==> config.mk <==
export PLATFORM = ihp-sg13g2
export DESIGN_NAME = dsp_mac_seq
export DESIGN_NICKNAME = d
export VERILOG_FILES = /design/src/rtl/dsp_mac_seq.sv
export SDC_FILE = /design/constraint.sdc
export NUM_CORES = 1
export LEC_CHECK = 0
export BUFFER_PORTS_ARGS = -buffer_cell sg13g2_buf_2
export CAP_MARGIN = 20
export CORE_MARGIN = 20
export CORE_UTILIZATION = 48
export CTS_CLUSTER_SIZE = 4
export DETAILED_ROUTE_END_ITERATION = 8
export HOLD_SLACK_MARGIN = 0.06
export PLACE_DENSITY = 0.82
export REMOVE_ABC_BUFFERS = 1
export SYNTH_ARGS = -nofsm -noshare
export SYNTH_HDL_FRONTEND = slang
export SYNTH_SLANG_ARGS = --single-unit
==> constraint.sdc <==
create_clock -name CLK -period 1.4 [get_ports CLK]
set_clock_uncertainty 0.05 [all_clocks]
set_input_delay 0.07 -clock CLK [delete_from_list [all_inputs] [get_ports CLK]]
set_output_delay 0.07 -clock CLK [all_outputs]
set_load 0.1 [all_outputs]
==> src/rtl/dsp_mac_seq.sv <==
// dsp_mac_seq: streaming dot-product sequencer acting as initiator for one DSP48A1 slice.
// Issues A/B and per-beat OPMODE, waits out the slice latency, then returns the P sum.
module dsp_mac_seq #(
  parameter int OPM_DLY = 1,
  parameter int DSP_LAT = 4
) (
  input  logic               CLK,
  input  logic               RST_N,
  input  logic               s_valid,
  output logic               s_ready,
  input  logic signed [17:0] s_a,
  input  logic signed [17:0] s_b,
  input  logic               s_last,
  output logic signed [17:0] A,
  output logic signed [17:0] B,
  output logic        [17:0] D,
  output logic        [47:0] C,
  output logic               CARRYIN,
  output logic        [7:0]  OPMODE,
  output logic               CE,
  input  logic        [47:0] P,
  output logic               m_valid,
  input  logic               m_ready,
  output logic        [47:0] m_data,
  output logic        [15:0] m_count
);

  localparam int            CW         = (DSP_LAT > 1) ? $clog2(DSP_LAT) : 1;
  localparam logic [CW-1:0] DRAIN_LOAD = CW'(DSP_LAT - 1);

  localparam logic [7:0] OPM_ZERO  = 8'h00;
  localparam logic [7:0] OPM_FIRST = 8'h01;
  localparam logic [7:0] OPM_ACC   = 8'h09;
  localparam logic [7:0] OPM_HOLD  = 8'h08;

  typedef enum logic [1:0] {
    ST_IDLE  = 2'd0,
    ST_ACCUM = 2'd1,
    ST_DRAIN = 2'd2,
    ST_OUT   = 2'd3
  } state_e;

  state_e                  state_q, state_d;
  logic                    s_ready_q, s_ready_d;
  logic signed [17:0]      a_q, a_d;
  logic signed [17:0]      b_q, b_d;
  // Stage 0 is aligned with A/B; stage OPM_DLY drives OPMODE.
  logic [OPM_DLY:0][7:0]   opm_q, opm_d;
  logic [7:0]              beat_opm_s;
  logic                    accept_s;
  logic [CW-1:0]           cnt_q, cnt_d;
  logic [15:0]             pairs_q, pairs_d;
  logic                    m_valid_q, m_valid_d;
  logic [47:0]             m_data_q, m_data_d;
  logic [15:0]             m_count_q, m_count_d;
  logic                    ce_q, ce_d;

  assign accept_s = s_valid && s_ready_q;

  // Next-state, beat opcode and result capture.
  always_comb begin
    state_d    = state_q;
    a_d        = 18'sd0;
    b_d        = 18'sd0;
    beat_opm_s = OPM_HOLD;
    cnt_d      = cnt_q;
    pairs_d    = pairs_q;
    m_valid_d  = m_valid_q;
    m_data_d   = m_data_q;
    m_count_d  = m_count_q;
    ce_d       = 1'b1;

    if (accept_s) begin
      a_d = s_a;
      b_d = s_b;
      if (state_q == ST_IDLE) begin
        pairs_d = 16'd1;
      end else if (pairs_q != 16'hFFFF) begin
        pairs_d = pairs_q + 16'd1;
      end else begin
        pairs_d = pairs_q;
      end
    end else begin
      pairs_d = pairs_q;
    end

    case (state_q)
      ST_IDLE: begin
        if (accept_s) begin
          beat_opm_s = OPM_FIRST;
          if (s_last) begin
            state_d = ST_DRAIN;
            cnt_d   = DRAIN_LOAD;
          end else begin
            state_d = ST_ACCUM;
          end
        end else begin
          beat_opm_s = OPM_ZERO;
        end
      end
      ST_ACCUM: begin
        if (accept_s) begin
          beat_opm_s = OPM_ACC;
          if (s_last) begin
            state_d = ST_DRAIN;
            cnt_d   = DRAIN_LOAD;
          end else begin
            state_d = ST_ACCUM;
          end
        end else begin
          beat_opm_s = OPM_HOLD;
        end
      end
      ST_DRAIN: begin
        // P for the last beat is stable once the counter has run down.
        if (cnt_q == '0) begin
          state_d   = ST_OUT;
          m_valid_d = 1'b1;
          m_data_d  = P;
          m_count_d = pairs_q;
        end else begin
          cnt_d = cnt_q - CW'(1);
        end
      end
      ST_OUT: begin
        if (m_ready) begin
          m_valid_d = 1'b0;
          state_d   = ST_IDLE;
        end else begin
          state_d = ST_OUT;
        end
      end
      default: begin
        state_d = ST_IDLE;
      end
    endcase

    s_ready_d = (state_d == ST_IDLE) || (state_d == ST_ACCUM);

    opm_d[0] = beat_opm_s;
    for (int i = 1; i <= OPM_DLY; i++) begin
      opm_d[i] = opm_q[i-1];
    end
  end

  // State and output registers.
  always_ff @(posedge CLK or negedge RST_N) begin
    if (!RST_N) begin
      state_q   <= ST_IDLE;
      s_ready_q <= 1'b0;
      a_q       <= 18'sd0;
      b_q       <= 18'sd0;
      opm_q     <= {(OPM_DLY + 1){OPM_ZERO}};
      cnt_q     <= '0;
      pairs_q   <= 16'd0;
      m_valid_q <= 1'b0;
      m_data_q  <= 48'd0;
      m_count_q <= 16'd0;
      ce_q      <= 1'b0;
    end else begin
      state_q   <= state_d;
      s_ready_q <= s_ready_d;
      a_q       <= a_d;
      b_q       <= b_d;
      opm_q     <= opm_d;
      cnt_q     <= cnt_d;
      pairs_q   <= pairs_d;
      m_valid_q <= m_valid_d;
      m_data_q  <= m_data_d;
      m_count_q <= m_count_d;
      ce_q      <= ce_d;
    end
  end

  assign s_ready = s_ready_q;
  assign A       = a_q;
  assign B       = b_q;
  assign D       = 18'd0;
  assign C       = 48'd0;
  assign CARRYIN = 1'b0;
  assign OPMODE  = opm_q[OPM_DLY];
  assign CE      = ce_q;
  assign m_valid = m_valid_q;
  assign m_data  = m_data_q;
  assign m_count = m_count_q;

endmodule

==> metrics.md, run 1 <==
| Metric | Value |
|---|---|
| Status | `finished, violations left` |
| Violated checks | `fanout limit` |
| Final count of hold timing violations | `0` |
| DP Worst Slack | `0.0904 ns` |
| Initial antenna violation count | `0` |
| Power consumption | `17.5 mW` |
| Die area | `32400 sq um` |
| Synthesized area | `9420 sq um` |
| Share of cells above drive strength 1 | `32.7%` |
| Diode count | `0` |
| Total global-route track usage | `12.6%` |
| R2r startpoint | `state_q[1]` |
| Largest net degree at the start of global routing | `17` |
| Total CTS buffers | `49` |
| Chip height | `180 microns` |
| Htree depth | `5` |
| Via density | `5.92` |
| Final worst slack | `0.0524 ns` |
| Die W | `180 microns` |
| Critical path data arrival time | `1.53 ns` |
| First-pass GRT wire length | `44100 microns` |
| Vias post-DR | `4741` |
| Worst skew pair latency | `0.36 ns` |
| Layout Cells excl Fill | `801` |
| RSZ-0062 raised after global routing | `false` |
| Prevailing post-synth register cell | `dfrbpq_1` |
| Multi-input logic area | `2440 sq um` |
| Initial drt markers | `330` |
| Post-Synthesis Cells | `431` |
| Worst setup path end | `m_data[29]` |
| First-pass DRT Iterations | `4` |
| Fillers | `584` |
| Register area | `6230 sq um` |
| Static leakage | `464 nW` |
| Rows | `36` |
| Register bit count reported by yosys | `127` |
| Min-Delay Path Class | `reg2reg` |
| Final setup viols | `0` |
| Worst-Margin Slew | `0.294 ns` |
| Total wire length | `31000 microns` |
| Buffers on Ports | `193` |
| Yosys top cell area share | `66.0%` |
| Cells on worst reg2reg path | `6` |
| Post-layout minimum cycle time | `1.35 ns` |
| Largest cells by area after synthesis | `dfrbpq_1 66%, mux2_1 12%, buf_1 6.6%` |
| ANT nets after route | `0` |
| Core area | `19000 sq um` |
| Initial Utilization | `49.6%` |
| Vias in the first global route | `4941` |
| Gpl congestion | `0.636` |
| Max Cap Violations | `0` |
| Synth warn | `1` |
| Well tap count | `0` |
| PD cells | `1210 nW/um^2` |
| Root Driver | `buf_8` |
| CTS tree | `built` |
| Critical Path RT | `1.59 ns` |
| Fmax achieved | `0.742 GHz` |
| Maximum VDD drop | `0.0116 V` |
| Mean Syn Cell Area | `21.9 sq um` |
| Crit Path Class | `reg2reg` |
| CP endpoint kind | `flop` |
| Total clock sinks | `127` |
| Most frequent cells in the layout | `200 x buf_2, 124 x dfrbpq_1, 90 x dlygate4sd3_1, 73 x tielo, 61 x mux2_1` |
| Cell taking the most area after synthesis | `dfrbpq_1` |
| Top Ports | `267` |
| Most common cell after layout, fill and taps aside | `buf_2` |
| R2r endpoint | `m_data[29]` |
| Drt wl/cell | `38.7 microns` |
| Final Max Slew Viols | `0` |
| Max Fanout on Critical Path | `8` |
| Flop2flop setup slack | `0.05 ns` |
| Final Util | `76.0%` |
| Period Utilization, post-route | `96.3%` |
| DRC viols | `0` |
| Critical path startpoint | `state_q[1]` |
| Clock transition at path regs | `0.02 ns` |
| Post-DP HPWL | `17700 microns` |
| Fin nets | `891` |
| Netlist cell types | `26` |
| Max-fanout violation count | `1` |
| Grt ovf | `0` |
| Synth-to-Final Area Change | `53.3%` |
| # placed instances | `658` |
| Clk buf depth | `3` |
| Sequential area share after synthesis | `66.0%` |
| Startpoint Class | `flop` |
| Max_slew headroom | `88.3%` |
[how the worst min path moves through the flow]
stage          slack, ns  cells after the start         end       from
2_1_floorplan       0.10                      1  state_q[0]     s_last
3_3_place_gp        0.13                      0   OPMODE[0]   opm_d[8]
3_5_place_dp        0.14                      0   OPMODE[0]   opm_d[8]
4_1_cts             0.14                      0   OPMODE[3]  opm_d[11]
5_1_grt             0.15                      0   OPMODE[0]   opm_d[8]
6_report            0.14                      0   OPMODE[0]   opm_d[8]
[layout make-up]
type,instances,area share [%]
tie,74,3.72
inverter,5,0.188
clock inverter,1,0.0377
sequential,127,43.1
timing repair buffer,339,25.6
clock buffer,49,10.4
multi-input combinational,206,16.9
[stage by stage]
| stage | setup TNS [ns] | area (sq um) | hold slack [ns] |
|---|---|---|---|
| floorplan | -59.33 | 9210 | 0.104 |
| global placement | 0 | 11400 | 0.135 |
| detailed placement | 0 | 11400 | 0.138 |
| CTS | 0 | 14400 | 0.141 |
| global route | 0 | 14400 | 0.146 |
| finish | 0 | 14400 | 0.145 |
[synthesized netlist by cell type (5+ instances only)]
| cell | count |
|---|---|
| a21oi_1 | 12 |
| and2_1 | 40 |
| buf_1 | 86 |
| dfrbpq_1 | 127 |
| inv_1 | 5 |
| mux2_1 | 61 |
| nand2_1 | 17 |
| nand3_1 | 7 |
| nand4_1 | 5 |
| nor2_1 | 16 |
| o21ai_1 | 30 |
[cells by family after synthesis]
| group | after synthesis | share of synthesized area (%) |
|---|---|---|
| DFF | 127 | 66.0 |
| muxes | 62 | 12.0 |
| other | 2 | 0.154 |
| AOI/OAI and AO/OA | 47 | 4.70 |
| buffers and inverters | 96 | 8.09 |
| and+or+nand+nor | 97 | 9.09 |
[registers in the layout, indices dropped and copies added (netlist names)]
register / cells
state_q: 2
m_count: 16
A: 18
s_ready: 1
pairs_q: 16
m_valid: 1
B: 18
OPMODE: 2
CE: 1
opm_d: 2
m_data: 48
cnt_q: 2
[metal layers]
layer | part of all wire, % | GRT usage [%] | routed length (microns)
Metal5 | 0 | 0 | 0
Metal4 | 5.5 | 0.837 | 1710
Metal3 | 43 | 18.9 | 13300
Metal2 | 52 | 32.3 | 16000
[power by group]
group	internal, mW	switching [mW]
clock	3.38	1.45
sequential	6.31	0.455
combinational	1.28	4.59
total	11.0	6.49
[repair_timing]
action | in CTS | in global routing
setup buffers | 0 | 3
hold endpoints to repair | 106 | 0
setup endpoints to repair | 0 | 12
hold buffers | 90 | 0
gates resized for setup | 0 | 6
[worst max-delay path, cell delays in order (launching register included)]
cell and delay [ns]:
dfrbpq_1 0.25, nor2b_1 0.16, nand2_1 0.14, buf_8 0.13, buf_1 0.14, buf_2 0.18
mux2_1 0.18
Power figures use the tool's default switching activity.
==> run 2: changes to the inputs <==
Settings changed: ABC_AREA set to 1, CORE_UTILIZATION 48 to 51, PLACE_DENSITY 0.82 to 0.87.
Clock period 1.4 ns to 1.75 ns, I/O delays scaled along.
==> run 2 against run 1 <==
Effect of this change:
- the run still ends with fanout limit unresolved
- worst hold slack lost 0.0051 ns
- sequential share of layout area up 1.1 points
- global-route usage shrank 0.61 points
- area after synthesis grew 1.3%
- design area down 2.6%
- synthesized cell count rose by 8.6%
- via count fell by 1.3%
- worst setup slack improved by 0.039 ns
- die area shrank 3.6%
- critical endpoint is now pairs_q[2]
==> metrics.md, run 2 <==
| Metric | Value |
|---|---|
| Flop2flop setup slack | `0.09 ns (+0.04 ns)` |
| Total wire length | `28600 microns (-7.7%)` |
| Final count of hold timing violations | `0 (unchanged)` |
| Yosys top cell area share | `65.2% (-0.87 points)` |
| Slowest stage cell, crit path | `dfrbpq_2` |
| CP endpoint kind | `flop` |
| Most frequent cells in the layout | `196 x buf_2, 125 x dfrbpq_1, 97 x dlygate4sd3_1, 73 x tielo, 56 x buf_1` |
| Worst-Margin Slew | `0.257 ns (-0.0368 ns)` |
| Most used cell, CP | `nor3_2` |
| Chip height | `177 microns (-1.8%)` |
| DRC viols | `0 (unchanged)` |
| First-pass DRT Iterations | `4 (unchanged)` |
| Vias in the first global route | `4855 (-1.7%)` |
| Total CTS buffers | `49 (unchanged)` |
| Die area | `31300 sq um (-3.6%)` |
| Core area | `18000 sq um (-5.1%)` |
| CP top delay family | `simple AND/OR/NAND/NOR gates` |
| Crit Path Class | `reg2reg` |
| Synth-to-Final Area Change | `47.3%` |
| Max_slew headroom | `89.7% (+1.5 points)` |
| Total clock sinks | `127 (unchanged)` |
| CP Cell Sequence | `nand2_2 -> nor3_2 -> nand4_1 -> nor3_2 -> nand4_1 -> nor3_2 -> nand3_1 -> nand2_2 -> buf_8 -> nand2_1 -> nand2_1` |
| P_int | `7.63 mW (-31%)` |
| Most common cell after layout, fill and taps aside | `buf_2` |
| PD cells | `903 nW/um^2 (-25%)` |
| Status | `finished, violations left` |
| Mean Syn Cell Area | `20.4 sq um (-6.7%)` |
| ANT nets after route | `0 (unchanged)` |
| Post-layout minimum cycle time | `1.66 ns (+0.311 ns)` |
| Synth warn | `1 (unchanged)` |
| Worst skew pair latency | `0.42 ns (+0.06 ns)` |
| Initial Utilization | `52.9% (+3.4 points)` |
| Htree depth | `5 (unchanged)` |
| Setup_tns | `0 ns (unchanged)` |
| Static leakage | `391 nW (-16%)` |
| Max Fanout on Critical Path | `5 (-3)` |
| Final setup viols | `0 (unchanged)` |
| First-pass GRT wire length | `40400 microns (-8.5%)` |
| Hold Slack | `0.140 ns (-0.00508 ns)` |
| Netlist cell types | `21 (-19%)` |
| Via density | `5.50 (-7.0%)` |
| Violated checks | `fanout limit` |
| Initial drt markers | `284 (-14%)` |
| Fin nets | `940 (+5.5%)` |
| Most common cell in the netlist | `dfrbpq_1` |
| Net Sw Power | `5.08 mW (-22%)` |
| Top Ports | `267 (unchanged)` |
| Gpl congestion | `0.617 (-3.1%)` |
| Max reg flops | `48 (unchanged)` |
| Largest cells by area after synthesis | `dfrbpq_1 65%, mux2_1 10%, buf_1 6.7%` |
| Most instantiated cells after synthesis | `127 x dfrbpq_1, 88 x buf_1, 53 x mux2_1, 37 x nor2b_1, 28 x nand2_1` |
| Clock power share | `17.7% (-10 points)` |
| Max Cap Violations | `0 (unchanged)` |
| Clk buf depth | `3 (unchanged)` |
| Sw Share | `40.0% (+2.8 points)` |
| # placed instances | `694 (+5.5%)` |
| Register bit count reported by yosys | `127 (unchanged)` |
| Max-fanout violation count | `1 (unchanged)` |
| Initial antenna violation count | `0 (unchanged)` |
| Grt ovf | `0 (unchanged)` |
| Vias post-DR | `4679 (-1.3%)` |
| Power consumption | `12.7 mW (-27%)` |
| Final Max Slew Viols | `0 (unchanged)` |
| Post-DP HPWL | `17700 microns (about the same)` |
| Total global-route track usage | `12.0% (-0.61 points)` |
| Drt wl/cell | `33.6 microns (-13%)` |
| CP max stage delay | `0.20 ns (-0.05 ns)` |
| Cell taking the most area after synthesis | `dfrbpq_1` |
| Buffers on Ports | `193 (unchanged)` |
| Maximum VDD drop | `0.00743 V (-36%)` |
| Root Driver | `buf_4` |
| Critical Path RT | `2.01 ns (+0.42 ns)` |
| Synthesized area | `9550 sq um (+1.3%)` |
| CTS tree | `built` |
| Sequential area share after synthesis | `65.2% (-0.87 points)` |
| Die W | `177 microns (-1.8%)` |
| Combinational power share | `39.2% (+5.6 points)` |
| Largest net degree at the start of global routing | `17 (unchanged)` |
| Clock transition at path regs | `0.04 ns (+0.02 ns)` |
| Share of cells above drive strength 1 | `32.6% (-0.12 points)` |
| Min-Delay Path Class | `in2reg` |
| Layout Cells excl Fill | `850 (+6.1%)` |
| Prevailing post-synth register cell | `dfrbpq_1` |
| Startpoint Class | `flop` |
| Well tap count | `0 (unchanged)` |
| CP Buf/Inv Count | `1 (-2)` |
| Fmax achieved | `0.603 GHz (-19%)` |
| Period Utilization, post-route | `94.8% (-1.5 points)` |
| Post-Synthesis Cells | `468 (+8.6%)` |
| Critical path data arrival time | `1.91 ns (+0.38 ns)` |
| Rows | `35 (-2.8%)` |
| Reg power frac | `43.0% (+4.3 points)` |
| Diode count | `0 (unchanged)` |
run 2: changes by cell type after synthesis, sizes merged, moves of 12 or more:
cell,previous run,this run
nand2,17,50
o21ai,30,17
inv,5,23
nand3,7,19
and2,40,0
nor3,3,16
nor2b,3,37
run 2: logic make-up after synthesis:
logic type / share of synthesized area, %
AND/OR/NAND/NOR: 14.1
other: 0.152
AO/OA/AOI/OAI: 1.94
multiplexers: 10.1
flip-flops: 65.2
buffers and inverters: 8.57
run 2: area by class of cell:
cell class	instances	area [sq um]
repair buffers	351	3820
clock buffers	49	856
inverters	23	129
fillers	615	3960
tie cells	74	537
multi-input cells	225	2500
clock inverters	1	5.44
flip-flops and latches	127	6230
run 2: power by group through the flow:
stage               Sequential, mW  Clock [mW]  Combinational, mW
finish                        5.47        2.25               4.99
global placement              5.39           0               4.62
detailed placement            5.43           0               4.67
floorplan                     8.01           0               1.14
CTS                           5.40        2.20               4.87
global route                  5.51        2.39               5.14
run 2: worst paths after layout:
kind,cells past startpoint,endpoint,start
max,11,pairs_q[2],pairs_q[1]
min,3,B[0],s_b[0]
max reg2reg,11,pairs_q[2],pairs_q[1]
min reg2reg,0,OPMODE[3],opm_d[11]
max in group asynchronous,5,m_data[22],RST_N
min in group asynchronous,3,m_data[15],RST_N
run 2: metrics by stage:
step,worst slack [ns],util [%],cell area [sq um]
floorplan,-1.19,-,9380
global placement,0.156,63.9,11500
detailed placement,0.0382,63.9,11500
CTS,0.0235,77.5,14000
global route,-0.0358,78.0,14100
finish,0.0918,78.0,14100
run 2: repair_timing:
action / 4_1_cts / 5_1_grt
endpoints found under the setup margin: 0 / 15
hold buffers: 97 / 0
resized for setup: 0 / 7
endpoints found under the hold margin: 115 / 0
setup buffers: 0 / 10
run 2: worst min-delay path, stage by stage:
cell,delay [ns]
dlygate4sd3_1,0.36
buf_2,0.07
nor2b_1,0.07
run 2: metal layers:
layer | routed length [microns] | GRT usage, % | up-vias
Metal4 | 1460 | 1.37 | 7
Metal5 | 27 | 0 | -
Metal2 | 15100 | 30.9 | 2235
Metal3 | 12000 | 17.4 | 193
Metal1 | - | - | 2244
